`config.mk`:
```
export PLATFORM = asap7
export DESIGN_NAME = arb4_sched
export DESIGN_NICKNAME = d
export VERILOG_FILES = /design/src/rtl/arb4_sched.sv
export SDC_FILE = /design/constraint.sdc
export NUM_CORES = 1
export LEC_CHECK = 0
export BUFFER_PORTS_ARGS = -buffer_cell BUFx2_ASAP7_75t_R
export CAP_MARGIN = 20
export CORE_MARGIN = 1.5
export CORE_UTILIZATION = 35
export CORNER = TC
export CTS_CLUSTER_SIZE = 40
export DETAILED_ROUTE_END_ITERATION = 7
export GPL_TIMING_DRIVEN = 0
export MAX_ROUTING_LAYER = M5
export SKIP_LAST_GASP = 1
export SYNTH_ARGS = -nofsm -noshare
export SYNTH_HDL_FRONTEND = slang
export SYNTH_SLANG_ARGS = --single-unit
```
`constraint.sdc`:
```
# times in ps, capacitances in fF
create_clock -name clk -period 265 [get_ports clk]
set_input_delay 26.5 -clock clk [delete_from_list [all_inputs] [get_ports clk]]
set_output_delay 26.5 -clock clk [all_outputs]
set_load 2 [all_outputs]
```
`src/rtl/arb4_sched.sv`:
```
// Four-requester arbiter for one shared resource: fixed-priority or round-robin
// selection, grant held while requested, capped at MAX_HOLD consecutive cycles.
module arb4_sched #(
    parameter int MAX_HOLD = 16
) (
    input  logic       clk,
    input  logic       rst_n,
    input  logic [3:0] req,
    input  logic       mode,
    output logic [3:0] gnt,
    output logic [1:0] gnt_id,
    output logic       gnt_valid,
    output logic       timeout
);
    localparam int CW = $clog2(MAX_HOLD);
    localparam logic [CW-1:0] CNT_MAX = CW'(MAX_HOLD - 1);

    typedef enum logic {IDLE, BUSY} state_t;

    state_t        state;
    logic [1:0]    own;
    logic [1:0]    last;
    logic [CW-1:0] cnt;

    logic       expire;
    logic       release_own;
    logic [3:0] cand;
    logic       arb;
    logic [1:0] winner;

    // Round-robin scans descending offsets so the smallest offset from last+1 lands last.
    function automatic logic [1:0] pick(input logic [3:0] r, input logic rr, input logic [1:0] lst);
        logic [1:0] w;
        logic [1:0] idx;
        w = 2'd0;
        if (rr) begin
            for (int i = 3; i >= 0; i--) begin
                idx = lst + 2'(i + 1);
                if (r[idx]) w = idx;
            end
        end else begin
            for (int i = 0; i < 4; i++) begin
                if (r[i]) w = 2'(i);
            end
        end
        return w;
    endfunction

    always_comb begin
        expire      = (state == BUSY) && req[own] && (cnt == CNT_MAX);
        release_own = (state == BUSY) && !req[own];
        cand        = req & ~(4'b0001 << own);
        arb         = ((state == IDLE) && (req != 4'b0000)) || expire || (release_own && (cand != 4'b0000));
        if (state == IDLE)
            winner = pick(req, mode, last);
        else if (cand != 4'b0000)
            winner = pick(cand, mode, last);
        else
            winner = own;
    end

    always_ff @(posedge clk) begin
        if (!rst_n) begin
            state     <= IDLE;
            own       <= 2'd0;
            last      <= 2'd3;
            cnt       <= '0;
            gnt       <= 4'b0000;
            gnt_id    <= 2'd0;
            gnt_valid <= 1'b0;
            timeout   <= 1'b0;
        end else begin
            timeout <= expire;
            if (arb) begin
                state     <= BUSY;
                own       <= winner;
                last      <= winner;
                cnt       <= '0;
                gnt       <= 4'b0001 << winner;
                gnt_id    <= winner;
                gnt_valid <= 1'b1;
            end else if (state == BUSY && req[own]) begin
                cnt <= cnt + 1'b1;
            end else if (state == BUSY) begin
                state     <= IDLE;
                cnt       <= '0;
                gnt       <= 4'b0000;
                gnt_id    <= 2'd0;
                gnt_valid <= 1'b0;
            end
        end
    end
endmodule

```
== After elaboration in Yosys (flattened, before gate mapping) ==
Cells that the tools add are included.

* Add/subtract/negate cells: 4
* $lt $le $gt $ge: 5
* Equal/unequal tests: 2
* Shift-type cells: 2
* Multiplexer cells: 48
* Bitwise gates (word level): 4
* Reduce and logical (&&, ||, !) cells: 14

{| class="wikitable"
|+ Operator list
! kind !! number
|-
| $mux 2 || 19
|-
| $bmux 1 s2 || 9
|-
| $mux 1 || 16
|-
| $mux 4 || 4
|-
| $lt 2x3->1 const B || 5
|-
| $reduce_bool 4->1 || 2
|-
| $shl 1x2->4 const A || 2
|-
| $logic_and 1x1->1 || 5
|-
| $add 2x2->2 const B || 2
|-
| $add 4x1->4 const B || 1
|-
| $and 4x4->4 || 1
|-
| $eq 4x4->1 const B || 1
|-
| $not 4->4 || 1
|-
| $reduce_bool 2->1 || 2
|-
| $add 2x1->2 const B || 1
|-
| $logic_or 1x1->1 || 2
|-
| $ne 2x2->1 const B || 1
|-
| $not 1->1 || 2
|-
| $reduce_and 2->1 || 1
|-
| $reduce_or 2->1 || 1
|-
| $logic_not 1->1 || 1
|}

* Bits in registers: 17
* Input bits: 7
* Output and inout bits: 8
* Word-level logic and storage cells: 87

== Logic depth before layout (Yosys ltp) ==
Gate-level depths: netlist of run 1.

* Depth in word-level cells: 14
* Gate-level depth with buffers: 8

== Least setup slack after synthesis of run 1 ==
No wires, ideal clock.

* Path kind: register -> register
* Start point: reg own[0]
* End point: reg own[0]
* Library setup time: 20.3 ps
* Arrival time: 280.4 ps
* Data required time: 244.7 ps
* Setup slack: -35.7 ps
* Cell stages (with the launch flop): 9
* Path buffers: 1
* Clock period less this slack: 300.7 ps
* Cells stage by stage: DFFHQNx1 BUFx6f AND2x4 AO21x1 AO211x2 OR3x2 NAND2x2 OA211x2 AO32x2

* Longest elaborated chain between the ends: 12

{| class="wikitable"
|+ RTL lines
! what !! line !! text
|-
| start: declaration || 21 || <nowiki>logic [1:0] own;</nowiki>
|-
| start signal: assignment || 76 || <nowiki>own <= winner;</nowiki>
|-
| $shl 1x2->4 || 52 || <nowiki>cand = req & ~(4'b0001 << own);</nowiki>
|-
| $not 4->4 || 52 ||
|-
| $and 4x4->4 || 52 ||
|-
| $bmux 1 s2 || 39 || <nowiki>if (r[idx]) w = idx;</nowiki>
|-
| $mux 1 (not written as such) || 39 ||
|-
| $mux 2 (4 in a row) || 39 ||
|-
| $mux 2 || 36 || <nowiki>if (rr) begin</nowiki>
|-
| $mux 2 || 56 || <nowiki>else if (cand != 4'b0000)</nowiki>
|-
| $mux 2 || 54 || <nowiki>if (state == IDLE)</nowiki>
|}

Parallel ways exist; a longest one is shown, timed or not. The select of a mux whose other input is x is not followed.
A chain may end at the register's enable or synchronous reset.

== Final worst setup path of run 1 ==
* Start point: reg last[0]
* End point: reg own[0]

* Longest elaborated chain between the ends: 9

{| class="wikitable"
|+ RTL lines
! what !! line !! text
|-
| start: declaration || 22 || <nowiki>logic [1:0] last;</nowiki>
|-
| start signal: assignment || 77 || <nowiki>last <= winner;</nowiki>
|-
| $add 2x2->2 / $bmux 1 s2 (equally long branches) || 38, 39 ||
|-
| $bmux 1 s2 / $mux 1 (equally long branches) || 39 ||
|-
| $mux 1 (not written as such) / $mux 2 (equally long branches) || 39 ||
|-
| $mux 2 (3 in a row) || 39 ||
|-
| $mux 2 || 36 ||
|-
| $mux 2 || 56 ||
|-
| $mux 2 * || 54 ||
|}

Mark *: on every way between the ends. The rest lies on a longest branch, timed or not. The select of a mux whose other input is x is not followed.

==> impl_results.md, run 1 <==
* Status: finished with violations
* Failing checks: setup timing
* Die Width at 10.5 um
* Worst-margin pin slew at 52.6 ps
* WL/cell at 1.66 um
* Grt total ovfl at 0
* Number of routed nets with antenna violations at 0
* Clock slew at reported path FFs at 32 ps
* Hpwl dp at just over 300 um
* Via count of the first global-routing pass at 1,505
* Worst Hold Depth at 3
* Combinational fraction of design power at 0.505
* Detailed-route wire length at 414 um
* Cell Int Power at about 190 uW
* Drc violations at 0
* First-pass GRT wire length at 682 um
* Post-route setup TNS at -560 ps
* Sequential fraction of the synthesis area at 0.255
* CTS H-tree depth at 1
* Top-count cell post-synth: INVx1
* Ratio of cells with drive above 1 in the final layout at 0.510
* Port bufs at 14
* LEAKAGE at around 21 nW
* Area of the mapped netlist at 19.5 sq um
* Clock latency at the later pin of the worst-skew pair at roughly 45 ps
* # rows at 27
* # setup viols final at 15
* Cell area after layout at 24.6 sq um
* PD cells at approximately 12,000 nW/um^2
* VDD IR max at around 3.6 mV
* Final setup margin at -50.2 ps
* Fin. Hold Viols at 0
* Layout Skew at approximately 3.7 ps
* Endpoint class of the critical path: flip-flop
* Ports at 15
* Switching Fraction at 0.342
* GPL Wtd Cong at 0.534
* Highest clock rate at around 3.2 GHz
* Number of library cell types mapped by synthesis at 40
* Hold Crit Class: input pin to flip-flop
* Tmin final at 315 ps
* Syn avg cell area at 0.120 sq um
* Via count at roughly 1,600
* Gr usage total at 0.0597
* N_diodes at 0
* Post-route clock period utilization at 1.19
* First-pass DRT Iterations at 2
* Placed insts at 230
* DRT iter0 DRCs at between 60 and 70
* Synth warnings at 1
* DIE HEIGHT at 10.5 um
* Placed cell areas at roughly 22 sq um
* Total CTS buffers at 3
* Clk root buf: BUFx2
* Nets at 204
* Final std cells w/o fill at 250
* Required @ worst endpoint at ~300 ps
* Pre-CTS WS at -53.8 ps
* Via density at between 6 and 7
* Crit Path Max Fanout at 5
* FF+latch count, synth at 17
* Post-synth top cells: 20 x INVx1, 17 x DFFHQNx1, 10 x AND3x1, 10 x OA21x2
* Top post-synthesis cells by area: DFFHQNx1 25%, OA21x2 5.2%, AND3x1 4.5%
* CP Launch Type: flip-flop
* Ys flop type: DFFHQNx1
* CTS Buffer Depth at 2
* Sequential share of power at 0.316
* Pin count of the biggest net entering global routing at 11
* Core area at 53.9 sq um
* Initial core utilization at 0.361
* Top cell type by total area after synthesis: DFFHQNx1
* FFs w/ async S/R, synth at 0
* Worst R2R Path Depth at 8
* Power Total at 293 uW
* P_sw at 100 uW
* Hold Buf Count CTS at 0
* Critical path type: flip-flop to flip-flop
* Slew Viols, Final at 0
* Clock sinks at 17
* RSZ-0062 raised after global routing: true
* Die area at 109 sq um
* Synthesized net count at 169
* Synth top area share at 0.255
* CTS tree: built
* Clock share of power at 0.179
* Rel. slew slack at 0.836
* Max cap viols at 0
* Post-Synthesis Cells at 162
* Worst EP arrival at 348 ps
* Area growth from synthesis to layout at 26.2%
registers in the layout (all words and copies together), names as in the netlist:
register   count
last           2
timeout        1
state          1
gnt            4
own            2
gnt_valid      1
cnt            4
gnt_id         2
cell families (layout without fill, tap and decap cells):
family                     Yosys count  after routing  share of synthesized area
AOI/OAI and AO/OA                   52             52                      0.328
DFF                                 17             17                      0.255
and+or+nand+nor                     59             60                      0.289
adders and majority gates            1              1                    0.00675
xor gates and xnor gates             3              3                     0.0247
buffers and inverters               30             63                     0.0967
routing by layer:
layer | global-route usage | routed length (um)
M7 | - | 0
M6 | - | 0
M5 | 0.0110 | 9
M4 | 0.0135 | 34
M3 | 0.0944 | 202
M2 | 0.102 | 167
cells in the final DEF, fill, tap and decap left out, types with 2 or more instances in the layout:
cell type  synthesis  routed
BUFx2              1      18
INVx1             20      17
BUFx3              4      16
DFFHQNx1          17      16
OA21x2            10      10
AND3x1            10       9
OR3x1              9       9
AO21x1             8       8
OR2x2              7       7
NAND2x1            7       7
AND2x2             9       7
BUFx6f             2       6
OA211x2            6       6
NOR2x1             7       6
AO32x1             6       6
AND2x4             2       4
AO221x1            4       4
INVx2              1       3
OAI21x1            3       3
AND3x4             1       3
AO32x2             3       3
AO21x2             2       2
OR5x1              2       2
AND4x1             2       2
XNOR2x2            2       2
AOI211x1           2       2
timing repair:
action | 4_1_cts | 5_1_grt
setup buffers | 10 | 5
pin swaps | 22 | 16
gates resized for setup | 7 | 6
endpoints found under the setup margin | 15 | 15
gates cloned | 1 | 1
per-stage QoR:
stage / hold WS [ps] / utilization
detailed placement: 64.4 / 0.410
floorplan: 51.7 / -
global route: 24.7 / 0.455
CTS: 23.5 / 0.441
global placement: 63.7 / 0.410
finish: 27.4 / 0.455
final timing paths:
check                             start  endpoint  slack [ps]
worst min register to register   gnt[0]    gnt[0]          63
worst max register to register  last[0]    own[0]         -50
worst min-delay path              rst_n    cnt[2]          27
worst max-delay path            last[0]    own[0]         -50
cell type report:
cell class,count,area (sq um)
buffer,9,0.977
clock buffer,4,0.423
fill,294,29.4
inverter,21,0.991
multi-input combinational,116,13.1
sequential,17,4.97
tap,54,1.57
timing repair buffer,29,2.51
power by group through the flow:
stage | logic, mW | clock network [mW] | registers, mW
6_report | 0.148 | 0.0523 | 0.0926
5_1_grt | 0.154 | 0.0558 | 0.0929
3_3_place_gp | 0.127 | 0 | 0.0950
4_1_cts | 0.141 | 0.0533 | 0.0922
3_5_place_dp | 0.127 | 0 | 0.0950
2_1_floorplan | 0.109 | 0 | 0.0945
worst max-delay path, cell delays in order (launching register included):
cell	delay (ps)
DFFHQNx2	79
BUFx6f	29
AND2x4	21
OA21x2	19
OR3x1	34
AO32x1	36
AOI211x1	22
OR2x2	30
AO32x2	29
Power figures use the tool's default switching activity.
==> run 2, diff against run 1 <==
Settings changed: ABC_AREA from default to 1.
==> run 2 against run 1 <==
Against the previous run: the run still ends with setup timing unresolved; synthesized cell count is 40% higher; sequential share of layout area is 3.2 points lower; clock power is 25% lower; sequential cell count stayed put; non-clock buffer count stayed put; highest routed layer unchanged; power is 25% higher; critical path depth is 3 higher.
==> impl_results.md, run 2 <==
* CTS H-tree depth at 1 (unchanged)
* Placed cell areas at 26.6 sq um (was 22.1 sq um)
* Core area at 63.8 sq um (was 53.9 sq um)
* CP Launch Type: flip-flop (unchanged)
* N_diodes at 0 (unchanged)
* Post-route clock period utilization at 1.18 (was 1.19)
* Hpwl dp at 364 um (was 304 um)
* Most common cell after layout, fill and taps aside: NAND2x1 (was BUFx2)
* Via density at 5.59 (was 6.43)
* Final setup margin at -48.6 ps (was -50.2 ps)
* Post-Synthesis Cells at 226 (was 162)
* Top post-synthesis cells by area: DFFHQNx1 21%, NAND2x1 18%, OAI21x1 9.9% (was DFFHQNx1 25%, OA21x2 5.2%, AND3x1 4.5%)
* CP Cell Sequence: BUFx6f -> XOR2x2 -> INVx6 -> AO21x2 -> NAND2x2 -> INVx2 -> OAI21x1 -> AOI21x1 -> OAI21x1 -> NAND3x1 -> AOI21x1 (was BUFx6f -> AND2x4 -> OA21x2 -> OR3x1 -> AO32x1 -> AOI211x1 -> OR2x2 -> AO32x2)
* Hold slack final at 10.9 ps (was 27.4 ps)
* DRT iter0 DRCs at 34 (was 67)
* Clock slew at reported path FFs at 30 ps (was 32 ps)
* Clock latency at the later pin of the worst-skew pair at 45 ps (about the same)
* Drc violations at 0 (unchanged)
* Top-count cell post-synth: NAND2x1 (was INVx1)
* PD cells at 12,500 nW/um^2 (was 11,900 nW/um^2)
* Port bufs at 12 (was 14)
* Clock sinks at 17 (unchanged)
* Cell area after layout at 29.2 sq um (was 24.6 sq um)
* Synth warnings at 1 (unchanged)
* Layout Skew at 3.82 ps (was 3.70 ps)
* Syn avg cell area at 0.104 sq um (was 0.120 sq um)
* Ys flop type: DFFHQNx1 (unchanged)
* Largest regs: cnt x4, gnt x4 (unchanged)
* First-pass DRT Iterations at 2 (unchanged)
* DIE HEIGHT at 11.2 um (was 10.5 um)
* Worst path slowest cell: DFFHQNx1 (was DFFHQNx2)
* Highest clock rate at 3.19 GHz (was 3.17 GHz)
* Grt total ovfl at 0 (unchanged)
* Nets at 268 (was 204)
* RSZ-0062 raised after global routing: true (unchanged)
* CTS tree: built (unchanged)
* Worst-margin pin slew at 52.2 ps (was 52.6 ps)
* Slew Viols, Final at 0 (unchanged)
* Post-synth top cells: 49 x NAND2x1, 39 x INVx1, 23 x NOR2x1 (was 20 x INVx1, 17 x DFFHQNx1, 10 x AND3x1, 10 x OA21x2)
* Via count of the first global-routing pass at 1,644 (was 1,505)
* Crit Path Max Fanout at 6 (was 5)
* Synth top area share at 0.210 (was 0.255)
* Tmin final at 314 ps (was 315 ps)
* Initial core utilization at 0.369 (was 0.361)
* Die area at 126 sq um (was 109 sq um)
* Hold Crit Class: input pin to flip-flop (unchanged)
* Ports at 15 (unchanged)
* Number of library cell types mapped by synthesis at 26 (was 40)
* Pin count of the biggest net entering global routing at 11 (unchanged)
* Power Total at 366 uW (was 293 uW)
* Top cell type by total area after synthesis: DFFHQNx1 (unchanged)
* Max cap viols at 0 (unchanged)
* Status: finished with violations (unchanged)
* Final core utilization at 0.458 (was 0.455)
* Area growth from synthesis to layout at 24.1% (was 26.2%)
* Required @ worst endpoint at 299 ps (was 298 ps)
* Detailed-route wire length at 451 um (was 414 um)
* Clk root buf: BUFx2 (unchanged)
* FFs w/ async S/R, synth at 0 (unchanged)
* Via count at 1,777 (was 1,607)
* Commonest cells after routing, fill and taps aside: 42 x NAND2x1, 37 x INVx1, 20 x NOR2x1, 20 x OAI21x1, 18 x BUFx2 (was 18 x BUFx2, 17 x INVx1, 16 x BUFx3, 16 x DFFHQNx1, 10 x OA21x2)
* LEAKAGE at 24.2 nW (was 21.1 nW)
* # setup viols final at 15 (unchanged)
* Number of routed nets with antenna violations at 0 (unchanged)
* Critical path type: flip-flop to flip-flop (unchanged)
* Total CTS buffers at 3 (unchanged)
* First-pass GRT wire length at 753 um (was 682 um)
* CTS Buffer Depth at 2 (unchanged)
* Fin. Hold Viols at 0 (unchanged)
* Ratio of cells with drive above 1 in the final layout at 0.327 (was 0.510)
* Die Width at 11.2 um (was 10.5 um)
* Synthesized net count at 233 (was 169)
* FF+latch count, synth at 17 (unchanged)
* # rows at 29 (was 27)
* Sequential fraction of the synthesis area at 0.210 (was 0.255)
* Endpoint class of the critical path: flip-flop (unchanged)
* Fillers at 361 (was 294)
* Rel. slew slack at 0.837 (was 0.836)
* GPL Wtd Cong at 0.531 (was 0.534)
* Worst Hold Depth at 2 (was 3)
* Crit-path max cell delay at 58 ps (was 79 ps)
* Post-route setup TNS at -507 ps (was -560 ps)
* VDD IR max at 2.23 mV (was 3.62 mV)
* Worst EP arrival at 347 ps (was 348 ps)
* Gr usage total at 0.0595 (was 0.0597)
* Failing checks: setup timing (unchanged)
* Area of the mapped netlist at 23.6 sq um (was 19.5 sq um)
* Worst R2R Path Depth at 11 (was 8)
* WL/cell at 1.42 um (was 1.66 um)
run 2: layout make-up:
cell class	count	area, sq um	area share
well taps	58	1.69	0.0579
inverters	45	2.25	0.0768
plain buffers	8	1.14	0.0389
repair buffers	30	2.68	0.0918
multi-input cells	156	16.2	0.555
flip-flops and latches	17	4.97	0.170
clock buffers	4	0.292	0.00998
run 2: what timing repair did:
item,4_1_cts,5_1_grt
endpoints found under the setup margin,15,15
setup buffers,11,7
gates resized for setup,10,6
hold buffers,0,0
pin swaps,9,8
run 2: worst max-delay path: cells and delay by family (launching register included):
family / cells / cell delay, ps
flops: 1 / 58
xor+xnor: 1 / 50
compound gates: 5 / 100
simple gates: 2 / 39
buf+inv: 3 / 51
run 2: worst paths after layout:
check	start	endpoint	slack, ps
min	rst_n	timeout	11
max	last[0]	own[0]	-49
max reg2reg	last[0]	own[0]	-49
min reg2reg	cnt[2]	cnt[2]	66
run 2: logic make-up after synthesis:
kind of cell           Yosys count  synth area share
AO/OA/AOI/OAI                   56             0.270
buffers and inverters           53             0.126
AND/OR/NAND/NOR                 99             0.387
flip-flops                      17             0.210
XOR/XNOR                         1           0.00681
run 2: where the power goes:
group / internal [mW] / switching, mW
logic: 0.0989 / 0.135
registers: 0.0881 / 0.00498
clock network: 0.0154 / 0.0236
total: 0.202 / 0.163
run 2: routing by layer:
| layer | GRT usage | routed length, um |
|---|---|---|
| M6 | - | 0 |
| M4 | 0.00936 | 15 |
| M3 | 0.0908 | 221 |
| M7 | - | 0 |
| M2 | 0.107 | 196 |
| M5 | 0.0133 | 17 |
run 2: per-stage QoR:
step / setup slack (ps) / std cells
after global routing: -61.3 / 318
after CTS: -50.9 / 311
after global placement: -57.9 / 296
after detailed placement: -58.6 / 296
after floorplan: -34.9 / 226
final: -48.6 / 318
==> run 3, diff against run 2 <==
Settings changed: BUFFER_PORTS_ARGS -buffer_cell BUFx2_ASAP7_75t_R to default, DONT_BUFFER_PORTS from default to 1, REMOVE_ABC_BUFFERS from default to 1.
==> run 3 against run 2 <==
Against the previous run: the flow still finishes with violations (setup timing); clock skew fell by 0.39 ps; hold slack worse by 3.9 ps; critical path depth up 1; maximum frequency fell by 3.6%; largest cell class unchanged; largest power group unchanged.
==> impl_results.md, run 3 (same netlist as run 2, synthesis figures left out) <==
* Pin count of the biggest net entering global routing at 10 (was 11)
* Status: finished with violations (unchanged)
* N_diodes at 0 (unchanged)
* Drc violations at 0 (unchanged)
* Clock sinks at 17 (unchanged)
* WL/cell at 1.39 um (was 1.42 um)
* Crit Path Max Fanout at 7 (was 6)
* Clk root buf: BUFx2 (unchanged)
* Detailed-route wire length at 426 um (was 451 um)
* CTS tree: built (unchanged)
* Slew Viols, Final at 0 (unchanged)
* Layout Skew at 3.43 ps (was 3.82 ps)
* First-pass GRT wire length at 718 um (was 753 um)
* Initial core utilization at 0.369 (unchanged)
* Hpwl dp at 339 um (was 364 um)
* Critical path type: flip-flop to flip-flop (unchanged)
* Final core utilization at 0.441 (was 0.458)
* RSZ-0062 raised after global routing: true (unchanged)
* Ratio of cells with drive above 1 in the final layout at 0.319 (was 0.327)
* Failing checks: setup timing (unchanged)
* Post-route setup TNS at -577 ps (was -507 ps)
* DIE HEIGHT at 11.2 um (unchanged)
* Gr usage total at 0.0566 (was 0.0595)
* GR Layer Usage M3 at 0.0903 (was 0.0908)
* Nets at 256 (was 268)
* VDD IR max at 2.46 mV (was 2.23 mV)
* Hold Crit Class: input pin to flip-flop (unchanged)
* Fin. Hold Viols at 0 (unchanged)
* Top Usage Layer GRT: M2 (unchanged)
* Core area at 63.8 sq um (unchanged)
* Clock slew at reported path FFs at 29 ps (was 30 ps)
* Port bufs at 0 (was 12)
* # rows at 29 (unchanged)
* Required @ worst endpoint at 300 ps (was 299 ps)
* First-pass DRT Iterations at 3 (was 2)
* Routing usage on M2 at 0.0965 (was 0.107)
* Worst EP arrival at 360 ps (was 347 ps)
* Clock latency at the later pin of the worst-skew pair at 44 ps (was 45 ps)
* Highest clock rate at 3.07 GHz (was 3.19 GHz)
* Commonest cells after routing, fill and taps aside: 41 x NAND2x1, 37 x INVx1, 20 x NOR2x1, 20 x OAI21x1, 17 x BUFx3 (was 42 x NAND2x1, 37 x INVx1, 20 x NOR2x1, 20 x OAI21x1, 18 x BUFx2)
* Die area at 126 sq um (unchanged)
* Max cap viols at 0 (unchanged)
* Rel. slew slack at 0.803 (was 0.837)
* Die Width at 11.2 um (unchanged)
* Ports at 15 (unchanged)
* DRT iter0 DRCs at 5 (was 34)
* Via count of the first global-routing pass at 1,626 (was 1,644)
* Number of routed nets with antenna violations at 0 (unchanged)
* CTS H-tree depth at 1 (unchanged)
* Via count at 1,718 (was 1,777)
* LEAKAGE at 22.8 nW (was 24.2 nW)
* Grt total ovfl at 0 (unchanged)
* Largest regs: cnt x4, gnt x4 (unchanged)
* GPL Wtd Cong at 0.510 (was 0.531)
* Total CTS buffers at 3 (unchanged)
* CP Launch Type: flip-flop (unchanged)
* # setup viols final at 15 (unchanged)
* M4 Usage GRT at 0.0113 (was 0.00936)
* Worst-margin pin slew at 63.0 ps (was 52.2 ps)
* PD cells at 12,400 nW/um^2 (was 12,500 nW/um^2)
* Endpoint class of the critical path: flip-flop (unchanged)
* Most common cell after layout, fill and taps aside: NAND2x1 (unchanged)
* CTS Buffer Depth at 2 (unchanged)
* Final setup margin at -60.4 ps (was -48.6 ps)
* Tmin final at 325 ps (was 314 ps)
* Via density at 5.61 (was 5.59)
* Area growth from synthesis to layout at 19.6% (was 24.1%)
* Post-route clock period utilization at 1.23 (was 1.18)
[run 3: path summary, 6_finish.rpt]
check                               to  cells past startpoint    start  slack, ps
worst min-delay path            cnt[3]                      2    rst_n          7
worst min register to register  cnt[2]                      2   cnt[2]         66
worst max register to register  own[0]                     12  last[0]        -60
worst max-delay path            own[0]                     12  last[0]        -60
[run 3: routing by layer]
metal	vias to the layer above	share of wire	wire, um
M7	-	0	0
M6	0	0	0
M5	0	0.040	17
M4	13	0.073	31
M3	60	0.49	210
M2	898	0.39	166
M1	747	-	-
[run 3: power by group]
group	switching, mW	internal [mW]	leakage [nW]	total (mW)
sequential	0.00945	0.0886	4.01	0.0981
clock	0.0229	0.0154	0.273	0.0383
combinational	0.124	0.0885	18.5	0.212
total	0.156	0.193	22.8	0.349
[run 3: cell type report]
| type | instances | area (sq um) |
|---|---|---|
| Fill cell | 363 | 35.7 |
| Timing Repair Buffer | 26 | 2.51 |
| Inverter | 45 | 2.22 |
| Clock buffer | 4 | 0.292 |
| Tap cell | 58 | 1.69 |
| Multi-Input combinational cell | 156 | 16.5 |
| Sequential cell | 17 | 5.02 |
[run 3: per-stage QoR]
| step | instances | hold WS (ps) | total power, mW | setup slack, ps | instance area (sq um) |
|---|---|---|---|---|---|
| 2_1_floorplan | 218 | 29.1 | 0.257 | -98.0 | 22.7 |
| 3_3_place_gp | 276 | 32.5 | 0.272 | -139 | 24.4 |
| 3_5_place_dp | 276 | 31.6 | 0.273 | -138 | 24.4 |
| 4_1_cts | 304 | 5.25 | 0.347 | -57.5 | 27.8 |
| 5_1_grt | 306 | 5.53 | 0.363 | -69.3 | 28.2 |
| 6_report | 306 | 6.95 | 0.349 | -60.4 | 28.2 |
[run 3: critical path, cell delays in order, from the launching register on]
cell and delay, ps:
DFFHQNx2 86, BUFx6f 33, BUFx6f 19, NOR2x2 10, NAND2x1 12, AOI21x1 18, NOR2x1 19, AND2x2 25
NAND2x1 13, AOI21x1 12, OAI21x1 24, NAND3x1 24, AOI21x1 16
[run 3: repair_timing]
action,4_1_cts,5_1_grt
gates resized for setup,26,5
setup endpoints to repair,15,15
hold endpoints to repair,13,0
pin swaps,29,7
hold buffers,4,0
setup buffers,20,2
